==> src/rtl/ram_port_arbiter_pkg.sv <==
// Shared client identifiers, default widths and small helpers for the
// two-client RAM port arbiter.
package ram_port_arbiter_pkg;

   localparam int CLIENT0    = 0;
   localparam int CLIENT1    = 1;
   localparam int DEF_DATA_W = 8;
   localparam int DEF_ADDR_W = 4;

   typedef enum logic {
      CLIENT_0 = 1'(CLIENT0),
      CLIENT_1 = 1'(CLIENT1)
   } client_e;

   function automatic logic [1:0] client_onehot(input client_e c);
      return (c == CLIENT_1) ? 2'b10 : 2'b01;
   endfunction

   function automatic client_e other_client(input client_e c);
      return (c == CLIENT_1) ? CLIENT_0 : CLIENT_1;
   endfunction

endpackage

==> src/rtl/ram_port_arbiter_if.sv <==
// Client-side write/read handshake bundle for ram_port_arbiter.
// Client i occupies slice i of every packed address/data vector.
interface ram_port_arbiter_if #(
   parameter int DATA_W = 8,
   parameter int ADDR_W = 4
);
   logic [1:0]          wr_valid;
   logic [2*ADDR_W-1:0] wr_addr;
   logic [2*DATA_W-1:0] wr_data;
   logic [1:0]          wr_ready;
   logic [1:0]          rd_valid;
   logic [2*ADDR_W-1:0] rd_addr;
   logic [1:0]          rd_ready;
   logic [1:0]          rd_rvalid;
   logic [DATA_W-1:0]   rd_rdata;

   modport slave (
      input  wr_valid, wr_addr, wr_data, rd_valid, rd_addr,
      output wr_ready, rd_ready, rd_rvalid, rd_rdata
   );

   modport master (
      output wr_valid, wr_addr, wr_data, rd_valid, rd_addr,
      input  wr_ready, rd_ready, rd_rvalid, rd_rdata
   );
endinterface

==> src/rtl/ram_port_arbiter_rr_arb2.sv <==
// Two-way round-robin arbiter: combinational grant, priority pointer that
// advances only after the pointer client itself is granted.
module rr_arb2
   import ram_port_arbiter_pkg::*;
(
   input  logic       clk,
   input  logic       rst,
   input  logic [1:0] req,
   output logic [1:0] gnt
);

   client_e ptr_reg;
   client_e ptr_next;

   always_comb begin
      gnt      = 2'b00;
      ptr_next = ptr_reg;
      // Grants are masked while reset is held so no handshake completes then.
      if (rst) begin
         unique case (req)
            2'b01:   gnt = 2'b01;
            2'b10:   gnt = 2'b10;
            2'b11:   gnt = client_onehot(ptr_reg);
            default: gnt = 2'b00;
         endcase
      end
      if ((gnt & client_onehot(ptr_reg)) != 2'b00) begin
         ptr_next = other_client(ptr_reg);
      end
   end

   always_ff @(posedge clk or negedge rst) begin
      if (!rst) begin
         ptr_reg <= CLIENT_0;
      end else begin
         ptr_reg <= ptr_next;
      end
   end

endmodule

==> src/rtl/ram_port_arbiter.sv <==
// Two-client controller for a 2**ADDR_W x DATA_W dual-port RAM: independent
// round-robin on write and read ports, registered RAM controls, tagged read data.
module ram_port_arbiter
   import ram_port_arbiter_pkg::*;
#(
   parameter int DATA_W = DEF_DATA_W,
   parameter int ADDR_W = DEF_ADDR_W
) (
   input  logic                clk,
   input  logic                rst,
   ram_port_arbiter_if.slave   bus,
   output logic                ram_we,
   output logic [ADDR_W-1:0]   ram_wr_addr,
   output logic [DATA_W-1:0]   ram_din,
   output logic                ram_re,
   output logic [ADDR_W-1:0]   ram_re_addr,
   input  logic [DATA_W-1:0]   ram_dout
);

   logic [1:0]        wr_gnt;
   logic [1:0]        rd_gnt;
   logic [ADDR_W-1:0] wr_addr_c [2];
   logic [DATA_W-1:0] wr_data_c [2];
   logic [ADDR_W-1:0] rd_addr_c [2];
   client_e           wr_sel;
   client_e           rd_sel;

   logic              ram_we_reg;
   logic [ADDR_W-1:0] ram_wr_addr_reg;
   logic [DATA_W-1:0] ram_din_reg;
   logic              ram_re_reg;
   logic [ADDR_W-1:0] ram_re_addr_reg;
   client_e           rd_client_reg;
   logic [1:0]        rd_rvalid_reg;
   logic [DATA_W-1:0] rd_rdata_reg;
   logic              collision;

   genvar gi;
   generate
      for (gi = 0; gi < 2; gi++) begin : g_client
         assign wr_addr_c[gi] = bus.wr_addr[gi*ADDR_W +: ADDR_W];
         assign wr_data_c[gi] = bus.wr_data[gi*DATA_W +: DATA_W];
         assign rd_addr_c[gi] = bus.rd_addr[gi*ADDR_W +: ADDR_W];
      end
   endgenerate

   rr_arb2 u_wr_arb (
      .clk (clk),
      .rst (rst),
      .req (bus.wr_valid),
      .gnt (wr_gnt)
   );

   rr_arb2 u_rd_arb (
      .clk (clk),
      .rst (rst),
      .req (bus.rd_valid),
      .gnt (rd_gnt)
   );

   assign wr_sel = wr_gnt[1] ? CLIENT_1 : CLIENT_0;
   assign rd_sel = rd_gnt[1] ? CLIENT_1 : CLIENT_0;

   always_ff @(posedge clk or negedge rst) begin
      if (!rst) begin
         ram_we_reg      <= 1'b0;
         ram_wr_addr_reg <= '0;
         ram_din_reg     <= '0;
      end else begin
         ram_we_reg <= |wr_gnt;
         if (|wr_gnt) begin
            ram_wr_addr_reg <= wr_addr_c[wr_sel];
            ram_din_reg     <= wr_data_c[wr_sel];
         end
      end
   end

   always_ff @(posedge clk or negedge rst) begin
      if (!rst) begin
         ram_re_reg      <= 1'b0;
         ram_re_addr_reg <= '0;
         rd_client_reg   <= CLIENT_0;
      end else begin
         ram_re_reg <= |rd_gnt;
         if (|rd_gnt) begin
            ram_re_addr_reg <= rd_addr_c[rd_sel];
            rd_client_reg   <= rd_sel;
         end
      end
   end

   // The RAM writes at the same edge we sample d_out, so forward the write data.
   assign collision = ram_we_reg && ram_re_reg && (ram_wr_addr_reg == ram_re_addr_reg);

   always_ff @(posedge clk or negedge rst) begin
      if (!rst) begin
         rd_rvalid_reg <= 2'b00;
         rd_rdata_reg  <= '0;
      end else begin
         rd_rvalid_reg <= ram_re_reg ? client_onehot(rd_client_reg) : 2'b00;
         if (ram_re_reg) begin
            rd_rdata_reg <= collision ? ram_din_reg : ram_dout;
         end
      end
   end

   assign bus.wr_ready  = wr_gnt;
   assign bus.rd_ready  = rd_gnt;
   assign bus.rd_rvalid = rd_rvalid_reg;
   assign bus.rd_rdata  = rd_rdata_reg;
   assign ram_we        = ram_we_reg;
   assign ram_wr_addr   = ram_wr_addr_reg;
   assign ram_din       = ram_din_reg;
   assign ram_re        = ram_re_reg;
   assign ram_re_addr   = ram_re_addr_reg;

endmodule
==> src/flat_wrapper.sv <==
// flat-port wrapper written by rule: the top's interface ports become plain ports
module ram_port_arbiter_flat import ram_port_arbiter_pkg::*;
#(
   parameter int DATA_W = DEF_DATA_W,
   parameter int ADDR_W = DEF_ADDR_W
)
  (clk, rst, ram_we, ram_wr_addr, ram_din, ram_re, ram_re_addr, ram_dout, bus_wr_valid, bus_wr_addr, bus_wr_data, bus_rd_valid, bus_rd_addr, bus_wr_ready, bus_rd_ready, bus_rd_rvalid, bus_rd_rdata);
  ram_port_arbiter_if #(.DATA_W(DATA_W), .ADDR_W(ADDR_W)) bus_i ();
  input  logic clk;
  input  logic rst;
  output logic ram_we;
  output logic [ADDR_W-1:0] ram_wr_addr;
  output logic [DATA_W-1:0] ram_din;
  output logic ram_re;
  output logic [ADDR_W-1:0] ram_re_addr;
  input  logic [DATA_W-1:0] ram_dout;
  input wire logic [$bits(bus_i.wr_valid)-1:0] bus_wr_valid;
  input wire logic [$bits(bus_i.wr_addr)-1:0] bus_wr_addr;
  input wire logic [$bits(bus_i.wr_data)-1:0] bus_wr_data;
  input wire logic [$bits(bus_i.rd_valid)-1:0] bus_rd_valid;
  input wire logic [$bits(bus_i.rd_addr)-1:0] bus_rd_addr;
  output wire logic [$bits(bus_i.wr_ready)-1:0] bus_wr_ready;
  output wire logic [$bits(bus_i.rd_ready)-1:0] bus_rd_ready;
  output wire logic [$bits(bus_i.rd_rvalid)-1:0] bus_rd_rvalid;
  output wire logic [$bits(bus_i.rd_rdata)-1:0] bus_rd_rdata;
  assign bus_i.wr_valid = bus_wr_valid;
  assign bus_i.wr_addr = bus_wr_addr;
  assign bus_i.wr_data = bus_wr_data;
  assign bus_i.rd_valid = bus_rd_valid;
  assign bus_i.rd_addr = bus_rd_addr;
  assign bus_wr_ready = bus_i.wr_ready;
  assign bus_rd_ready = bus_i.rd_ready;
  assign bus_rd_rvalid = bus_i.rd_rvalid;
  assign bus_rd_rdata = bus_i.rd_rdata;
  ram_port_arbiter #(.DATA_W(DATA_W), .ADDR_W(ADDR_W)) u_core (.clk(clk), .rst(rst), .bus(bus_i), .ram_we(ram_we), .ram_wr_addr(ram_wr_addr), .ram_din(ram_din), .ram_re(ram_re), .ram_re_addr(ram_re_addr), .ram_dout(ram_dout));
endmodule
==> config.mk <==
export PLATFORM = asap7
export DESIGN_NAME = ram_port_arbiter_flat
export DESIGN_NICKNAME = d
export VERILOG_FILES = /design/src/rtl/ram_port_arbiter_pkg.sv /design/src/rtl/ram_port_arbiter_if.sv /design/src/rtl/ram_port_arbiter_rr_arb2.sv /design/src/rtl/ram_port_arbiter.sv /design/src/flat_wrapper.sv
export SDC_FILE = /design/constraint.sdc
export NUM_CORES = 1
export LEC_CHECK = 0
export BUFFER_PORTS_ARGS = -buffer_cell BUFx2_ASAP7_75t_R
export CAP_MARGIN = 20
export CORE_MARGIN = 1.2
export CORE_UTILIZATION = 45
export CORNER = TC
export CTS_CLUSTER_SIZE = 10
export DETAILED_ROUTE_END_ITERATION = 8
export PLACE_DENSITY = 0.77
export SETUP_SLACK_MARGIN = 2.0
export SLEW_MARGIN = 25
export SYNTH_ARGS = -nofsm -noshare
export SYNTH_HDL_FRONTEND = slang
export SYNTH_SLANG_ARGS = --single-unit
export TNS_END_PERCENT = 50
==> constraint.sdc <==
# times in ps, capacitances in fF
create_clock -name clk -period 240 [get_ports clk]
set_input_delay 12 -clock clk [delete_from_list [all_inputs] [get_ports clk]]
set_output_delay 12 -clock clk [all_outputs]
set_load 2 [all_outputs]
==> reports/metrics.yaml, run 1 <==
finish:
  fin_nets: 400
  multi_input_area_sq_um: 11.5
  drive_gt1_share_pct: 52.4
  synthToLayoutAreaGrowth_pct: 53.2
  regArea_sq_um: 11.8
  fin_util_pct: 72.2
  n_antenna_cell: 0
  final_cell_area_sq_um: 39.2
  n_fill_cell: 288
logic_synthesis:
  ys_types: 22
  yosys_warnings: 1
  synth_seq_cells: 31
  synth_top_area_share_pct: 45.9
  synth_area_per_cell_sq_um: 0.138
  synth_cells: 185
  yosys-top-cells-area: "DFFASRHQNx1 (46%), NAND2x1 (8.2%), OA21x2 (8.0%), AND3x1 (5.8%), INVx1 (5.8%)"
  ys_seq_area_share_pct: 45.9
  synth_area_leader_cell: "DFFASRHQNx1"
  syn_area_sq_um: 25.6
global_routing:
  grt_pass1_vias: 2225
  grt_pass1_wl_um: 998
  grt_overflow: 0
  grt_max_degree: 31
  track_usage_pct: 7.97
cts:
  cts.path.max_buffers: 2
  insertion_delay_ps: 51
  clock_sinks: 31
  clock-root-buffer: "BUFx2"
  cts_tree: "built"
  numCtsBuffers: 5
  ctsHtreeMaxLevel: 2
  clk_pin_slew_ps: 30
route:
  post_drt_wl_per_cell_um: 1.51
  ant_nets: 0
  drc_errors: 0
  routed_wl_um: 618
  drtIter0Drc: 65
  vias: 2251
  vias_per_cell: 5.50
  first_pass_iters: 3
worst_setup_path:
  path_cells: "XOR2x2, OR5x2, OA21x2, AOI22x1"
  cp_data_arrival_time_ps: 264
  setup.worst_path.end_class: "register"
  crit_type: "register to register"
  cp-start-kind: "register"
  slowest_stage: "DFFASRHQNx1"
  crit_fanout: 6
  cpPeakStageDelay_ps: 68
  cp.required_ps: 272
outcome:
  status: "completed"
timing:
  slew_violations: 0
  tns_ps: 0
  finalCriticalPeriod_ps: 233
  hold_violations: 0
  min_period_over_period_pct: 96.9
  relSlewSlack_pct: 72.0
  finalSetupViolCount: 0
  rsz0062_at_grt: "yes"
  fmax_ghz: 4.30
  tightest_slew_ps: 89.5
  clock_skew_ps: 4.54
floorplanning:
  initial_core_util_pct: 47.1
  die_area_sq_um: 98.8
  dieHeight_um: 9.94
  dieWidth_um: 9.94
  row_count: 27
  core_sq_um: 54.3
  ios: 78
power_and_ir_drop:
  power_uw: 444
  leakage_uw: 0.0275
  ir_drop_mv: 2.55
  power_density_nw_per_um2: 11300
run:
  drv_cap: 0
place:
  place_hpwl_um: 450
  io_buffers: 77
  placed_cell_area_sq_um: 34.6
  gp_congestion: 0.556
min_path:
  hp-class: "input pin to register"
==> layout by cell type, fill, tap and decap left out, drive strengths merged, types with 3 or more instances in the layout <==
cell type / netlist / layout
TIEHI: 1 / 31
DFFASRHQN: 31 / 31
XOR2: 4 / 4
AO21: 12 / 12
OA21: 20 / 20
AOI21: 4 / 4
BUF: 11 / 149
AOI211: 4 / 4
AOI22: 8 / 8
INV: 34 / 35
AND3: 17 / 17
AND2: 3 / 3
NAND2: 24 / 24
OAI21: 4 / 4
==> repair_timing <==
item	CTS	global route
setup buffers	1	0
gates resized for setup	4	1
endpoints found under the hold margin	27	0
endpoints found under the setup margin	22	8
cloned	1	0
hold buffers	47	0
pin swaps	2	5
==> worst max-delay path, delay by kind of cell, from the launching register on <==
kind | cells | cell delay [ps]
AOI/OAI and AO/OA | 2 | 45
xor gates and xnor gates | 1 | 33
DFF | 1 | 68
and+or+nand+nor | 1 | 66
==> metal layers <==
metal / global-route usage (%) / vias up / wire length (um)
M7: 0 / - / 0
M6: 0 / 0 / 0
M5: 4.27 / 0 / 49
M4: 3.08 / 54 / 55
M3: 16.2 / 145 / 307
M2: 15.5 / 1144 / 205
M1: - / 908 / -
==> logic make-up (layout without fill, tap and decap cells) <==
kind of cell           after synthesis  in the layout  share of synthesized area [%]
other                                1             31                          0.171
XOR/XNOR                             4              4                           2.51
AND/OR/NAND/NOR                     50             51                           17.5
buffers and inverters               45            184                           10.0
flip-flops                          31             31                           45.9
AO/OA/AOI/OAI                       54             54                           23.9
==> power by group <==
part / internal [uW] / total (uW) / leakage, uW / switching [uW]
logic: 87.4 / 165 / 0.0208 / 77.6
clock network: 54.0 / 106 / 0.000964 / 52.4
registers: 155 / 172 / 0.00567 / 17.8
total: 296 / 444 / 0.0275 / 148
==> cell type report <==
cell class / count / share of cell area (%)
clock buffers: 7 / 1.90
clock inverters: 1 / 0.186
inverters: 34 / 3.83
multi-input cells: 109 / 29.4
flip-flops and latches: 31 / 30.0
well taps: 54 / 4.01
tie cells: 31 / 3.46
repair buffers: 142 / 27.2
==> through the flow <==
| stage | cells | hold slack [ps] | setup WS, ps |
|---|---|---|---|
| 2_1_floorplan | 215 | -9.16 | -14.5 |
| 3_3_place_gp | 352 | 14.3 | -8.02 |
| 3_5_place_dp | 352 | 14.2 | -7.32 |
| 4_1_cts | 409 | 2.77 | 3.64 |
| 5_1_grt | 409 | 1.39 | 1.39 |
| 6_report | 409 | 3.44 | 7.49 |
==> worst paths after layout <==
check	slack [ps]	from	end	cells past startpoint
hold / removal	3	bus_wr_valid[1]	u_core.ram_wr_addr[3]$_DFFE_PN0P_	3
hold reg to reg	56	u_core.bus.rd_rdata[7]$_DFFE_PN0P_	u_core.bus.rd_rdata[7]$_DFFE_PN0P_	1
max in group asynchronous	169	rst	u_core.bus.rd_rdata[6]$_DFFE_PN0P_	4
setup / recovery	7	u_core.ram_re_addr[1]$_DFFE_PN0P_	u_core.bus.rd_rdata[3]$_DFFE_PN0P_	4
min in group asynchronous	15	rst	u_core.u_rd_arb.ptr_reg$_DFFE_PN0P_	4
setup reg to reg	7	u_core.ram_re_addr[1]$_DFFE_PN0P_	u_core.bus.rd_rdata[3]$_DFFE_PN0P_	4
==> Yosys cell counts (all sizes together) <==
library cell / count
INV: 34
DFFASRHQN: 31
NAND2: 24
OA21: 20
AND3: 17
AO21: 12
BUF: 11
AOI22: 8
AOI211: 4
AOI21: 4
OAI21: 4
XOR2: 4
AND2: 3
NOR2: 2
OA211: 2
OR2: 2
NAND3: 1
OR5: 1
TIEHI: 1
No activity file was read; power rests on OpenSTA's default activity.
==> run 2, diff against run 1 <==
Settings changed: CORE_MARGIN 1.2 to 1, HOLD_SLACK_MARGIN set to 15.0.
==> reports/metrics.yaml, run 2 (same netlist as run 1, synthesis figures left out) <==
outcome:
  status: "completed"
timing:
  setup_ws_ps: 6.48
  fmax_ghz: 4.28
  finalCriticalPeriod_ps: 234
  relSlewSlack_pct: 72.5
  rsz0062_at_grt: "yes"
  fin_hold_ws_ps: 15.6
  hold_violations: 0
  clock_skew_ps: 4.43
  finalSetupViolCount: 0
  min_period_over_period_pct: 97.3
  tightest_slew_ps: 88.2
  slew_violations: 0
  tns_ps: 0
place:
  io_buffers: 77
  place_hpwl_um: 437
  gp_congestion: 0.542
  post-place-ws_ps: -3.69
power_and_ir_drop:
  switchingPower_uw: 148
  p_int_uw: 302
  power_frac_seq_pct: 38.5
  p_comb_share_pct: 39.0
  leakage_uw: 0.0286
  ir_drop_mv: 2.36
  switching_share_pct: 32.9
  power_density_nw_per_um2: 11100
  clockPowerShare_pct: 22.6
global_routing:
  grt_overflow: 0
  grt_max_degree: 27
  grt_pass1_wl_um: 1030
  track_usage_pct: 8.97
  grt_pass1_vias: 2356
route:
  ant_nets: 0
  drc_errors: 0
  vias_per_cell: 5.55
  post_drt_wl_per_cell_um: 1.49
  drtIter0Drc: 34
  wl_m4_um: 65
  wl_m2_um: 197
  first_pass_iters: 3
  top_layer: "M5"
  routed_wl_um: 637
  vias: 2375
  wl_m3_um: 332
cts:
  insertion_delay_ps: 50
  clock-root-buffer: "BUFx2"
  clock_sinks: 31
  ctsHtreeMaxLevel: 2
  clk_pin_slew_ps: 29
  numCtsBuffers: 5
  cts.path.max_buffers: 2
  cts_tree: "built"
min_path:
  hp-class: "input pin to register"
  min_path_cells: 5
finish:
  layout_commonest_cell: "BUFx2"
  layout_common_cells: "BUFx2 (150), INVx1 (33), DFFASRHQNx1 (31), TIEHIx1 (31)"
  fin_nets: 420
  synthToLayoutAreaGrowth_pct: 58.5
  drive_gt1_share_pct: 55.1
  n_antenna_cell: 0
floorplanning:
  initial_core_util_pct: 46.8
  ios: 78
  row_count: 27
  dieWidth_um: 9.54
  dieHeight_um: 9.54
  die_area_sq_um: 91.0
  core_sq_um: 54.7
worst_setup_path:
  r2r_cells: 6
  slowest_stage: "DFFASRHQNx1"
  crit_fanout: 12
  crit_type: "register to register"
  path_cells: "NAND2x2, BUFx3, AND3x1, AO21x1, BUFx2, OA21x2"
  critPathBufInv: 2
  cp.required_ps: 274
  cpPeakStageDelay_ps: 76
  cp-start-kind: "register"
  setup.worst_path.end_class: "register"
  cp_data_arrival_time_ps: 267
  cp_num_cells: 6
  path_delay_family: "flip-flops"
run:
  drv_cap: 0
run 2: changes by cell type in the layout (fill, tap and decap cells not counted), sizes merged:
cell  delta
BUF     +20
INV      -1
run 2: stage by stage:
step | instances | area, sq um | total power, uW | util [%]
2_1_floorplan | 215 | 26.9 | 265 | -
3_3_place_gp | 351 | 34.4 | 320 | 62.9
3_5_place_dp | 351 | 34.4 | 322 | 62.9
4_1_cts | 428 | 40.5 | 448 | 74.0
5_1_grt | 428 | 40.6 | 465 | 74.2
6_report | 428 | 40.6 | 450 | 74.2
run 2: path summary, 6_finish.rpt:
kind | start | endpoint | slack (ps)
worst max-delay path | u_core.u_wr_arb.ptr_reg$_DFFE_PN0P_ | u_core.ram_wr_addr[1]$_DFFE_PN0P_ | 6
worst min-delay path | ram_dout[4] | u_core.bus.rd_rdata[4]$_DFFE_PN0P_ | 16
worst max register to register | u_core.u_wr_arb.ptr_reg$_DFFE_PN0P_ | u_core.ram_wr_addr[1]$_DFFE_PN0P_ | 6
worst min register to register | u_core.bus.rd_rdata[4]$_DFFE_PN0P_ | u_core.bus.rd_rdata[4]$_DFFE_PN0P_ | 56
max in group asynchronous | rst | u_core.ram_din[6]$_DFFE_PN0P_ | 144
min in group asynchronous | rst | u_core.u_wr_arb.ptr_reg$_DFFE_PN0P_ | 24
run 2: what timing repair did:
action,4_1_cts,5_1_grt
resized for setup,4,2
cloned,1,0
pin swaps,2,0
setup endpoints to repair,22,8
endpoints found under the hold margin,57,0
setup buffers,1,0
hold buffers,68,0
run 2: worst reg2reg max path, delay by kind of cell (launching register included):
| kind | cells | stage delay, ps |
|---|---|---|
| simple gates | 2 | 52 |
| compound gates | 2 | 38 |
| flops | 1 | 76 |
| buf+inv | 2 | 51 |
run 2: routing by layer:
| layer | vias to the layer above | GRT usage, % |
|---|---|---|
| M1 | 947 | - |
| M2 | 1220 | 16.9 |
| M3 | 153 | 19.4 |
| M4 | 55 | 3.67 |
| M5 | 0 | 3.69 |
| M6 | 0 | 0 |
| M7 | - | 0 |
run 2: power groups by stage:
stage                     logic (uW)  registers, uW  clock network [uW]
after floorplan                 88.1            177                   0
after global placement           144            176                   0
after detailed placement         146            176                   0
after CTS                        173            172                 102
after global routing             184            174                 107
final                            175            173                 102
run 2: layout make-up:
type,instances,area [sq um]
tap,54,1.57
multi-input combinational,109,11.6
sequential,31,11.8
tie,31,1.36
clock buffer,7,0.744
fill,299,14.1
inverter,34,1.50
timing repair buffer,162,12.1
==> run 3, diff against run 2 <==
Settings changed: ABC_AREA set to 1, CORE_UTILIZATION 45 to 46, PLACE_DENSITY 0.77 to 0.78.
==> reports/metrics.yaml, run 3 <==
place:
  io_buffers: 77
  dp.cells: 343
  place_hpwl_um: 428
  gp_congestion: 0.511
  placed_cell_area_sq_um: 35.1
timing:
  clock_skew_ps: 6.92
  min_period_over_period_pct: 97.9
  slew_violations: 0
  tightest_slew_ps: 63.1
  hold_violations: 0
  finalSetupViolCount: 0
  rsz0062_at_grt: "yes"
  fmax_ghz: 4.25
  finalCriticalPeriod_ps: 235
  relSlewSlack_pct: 80.3
logic_synthesis:
  synthFlopType: "DFFASRHQNx1"
  synthAdderAreaFrac_pct: 0
  synth_comb_area_leader: "compound AO/OA/AOI/OAI gates"
  yosys_warnings: 1
  synth_compound_area_share_pct: 25.6
  synth_seq_cells: 31
  yosys-top-cells-area: "DFFASRHQNx1 (43%), AOI21x1 (14%), AOI22x1 (8.6%), NAND2x1 (5.8%), INVx1 (5.1%)"
  syn_area_sq_um: 27.2
  synth_top_area_share_pct: 43.2
  synth_area_per_cell_sq_um: 0.148
  synth_area_leader_cell: "DFFASRHQNx1"
  async_reset_ff_share_pct: 100
  synth_common_cells: "AOI21x1 (32), INVx1 (32), DFFASRHQNx1 (31), NAND2x1 (18), AOI22x1 (16)"
  synth_xor_area_share_pct: 2.36
  yosys.area_share.simple_pct: 17.6
  synth_cells: 184
  ys_seq_area_share_pct: 43.2
  ys_types: 27
min_path:
  hold-path-endpoint: "u_core.bus.rd_rdata[4]$_DFFE_PN0P_"
  hp-start: "ram_dout[4]"
  hp-class: "input pin to register"
  min_path_cells: 5
finish:
  fin_nets: 471
  regArea_sq_um: 11.8
  synthToLayoutAreaGrowth_pct: 67.5
  n_fill_cell: 251
  multi_input_area_sq_um: 12.4
  final_cells: 482
  n_antenna_cell: 0
  final_cell_area_sq_um: 45.5
  layout_commonest_cell: "BUFx2"
  layout_common_cells: "BUFx2 (212), INVx1 (32), AOI21x1 (32)"
  fin_util_pct: 79.1
  drive_gt1_share_pct: 58.9
cts:
  cts.path.max_buffers: 2
  cts_tree: "built"
  ctsHtreeMaxLevel: 2
  clk_pin_slew_ps: 31
  insertion_delay_ps: 53
  clock-root-buffer: "BUFx2"
  numCtsBuffers: 5
  clock_sinks: 31
worst_setup_path:
  timing.rr.end: "u_core.bus.rd_rdata[0]$_DFFE_PN0P_"
  crit_fanout: 8
  crit_type: "register to register"
  r2r_cells: 6
  cp_data_arrival_time_ps: 269
  r2r_setup_slack_ps: 5
  cp.required_ps: 274
  cp-start-kind: "register"
  reg2reg_from: "u_core.ram_wr_addr[3]$_DFFE_PN0P_"
  setup.worst_path.end_class: "register"
route:
  drtIter0Drc: 19
  vias: 2612
  drc_errors: 0
  ant_nets: 0
  post_drt_wl_per_cell_um: 1.52
  routed_wl_um: 732
  first_pass_iters: 4
  vias_per_cell: 5.42
floorplanning:
  core_sq_um: 57.6
  dieHeight_um: 9.69
  initial_core_util_pct: 47.2
  dieWidth_um: 9.69
  ios: 78
  row_count: 28
  die_area_sq_um: 93.9
global_routing:
  grt_pass1_wl_um: 1110
  grt_pass1_vias: 2507
  track_usage_pct: 9.55
  grt_max_degree: 25
  grt_overflow: 0
run:
  drv_cap: 0
power_and_ir_drop:
  power_frac_seq_pct: 35.7
  clockPowerShare_pct: 22.7
  ir_drop_mv: 3.55
  switching_share_pct: 35.8
  switchingPower_uw: 172
  leakage_uw: 0.0319
  power_density_nw_per_um2: 10500
  power_uw: 480
  p_comb_share_pct: 41.6
  p_int_uw: 308
outcome:
  status: "completed"
## run 3: area by class of cell
| class | count | area share, % |
|---|---|---|
| inverters | 37 | 3.81 |
| flip-flops and latches | 31 | 25.8 |
| multi-input cells | 104 | 27.2 |
| clock inverters | 1 | 0.160 |
| clock buffers | 7 | 1.63 |
| tie cells | 31 | 2.98 |
| well taps | 56 | 3.59 |
| repair buffers | 215 | 34.8 |
## run 3: logic make-up (layout without fill, tap and decap cells)
group	after synthesis	in the layout
XOR/XNOR	4	4
flip-flops	31	31
other	1	31
AND/OR/NAND/NOR	43	43
AO/OA/AOI/OAI	57	57
buffers and inverters	48	260
## run 3: timing repair
action	in CTS	in global routing
gates resized for setup	1	0
hold buffers	102	28
pin swaps	0	1
hold endpoints to repair	59	18
setup buffers	0	1
endpoints found under the setup margin	1	3
## run 3: routing by layer
layer / routed length (um) / global-route usage, % / part of all wire, % / vias up
M6: 0 / 0 / 0 / 0
M3: 394 / 20.9 / 54 / 162
M5: 41 / 3.66 / 5.6 / 0
M7: 0 / 0 / 0 / -
M1: - / - / - / 1038
M4: 71 / 3.38 / 9.7 / 55
M2: 224 / 18.4 / 31 / 1357
## run 3: how the worst max path moves through the flow
stage                                                 start                            endpoint  slack [ps]
final                     u_core.ram_wr_addr[3]$_DFFE_PN0P_  u_core.bus.rd_rdata[0]$_DFFE_PN0P_           5
after CTS                 u_core.ram_re_addr[3]$_DFFE_PN0P_  u_core.bus.rd_rdata[0]$_DFFE_PN0P_           6
after global routing      u_core.ram_re_addr[3]$_DFFE_PN0P_  u_core.bus.rd_rdata[0]$_DFFE_PN0P_          -4
after global placement    u_core.ram_re_addr[3]$_DFFE_PN0P_  u_core.bus.rd_rdata[5]$_DFFE_PN0P_          30
after detailed placement  u_core.ram_re_addr[1]$_DFFE_PN0P_  u_core.bus.rd_rdata[5]$_DFFE_PN0P_          23
after floorplan           u_core.ram_re_addr[3]$_DFFE_PN0P_  u_core.bus.rd_rdata[0]$_DFFE_PN0P_          15
## run 3: stage by stage
step                setup WS, ps  hold WS [ps]  TNS [ps]
global placement            30.3          16.4         0
CTS                         5.58         -4.14         0
global route               -3.86          15.5     -4.19
finish                      4.95          15.1         0
detailed placement          22.9          16.3         0
floorplan                   15.1         -9.16         0
## run 3: critical path, stage by stage, from the launching register on
cell	delay, ps
DFFASRHQNx1	77
XOR2x2	44
NOR2x2	16
NAND3x2	31
AOI21x1	17
AOI21x1	14
BUFx2	19
## run 3: power groups by stage
stage | sequential (uW) | combinational [uW] | clock [uW]
2_1_floorplan | 173 | 105 | 0
3_3_place_gp | 175 | 150 | 0
3_5_place_dp | 176 | 150 | 0
4_1_cts | 172 | 187 | 108
5_1_grt | 173 | 209 | 114
6_report | 171 | 200 | 109
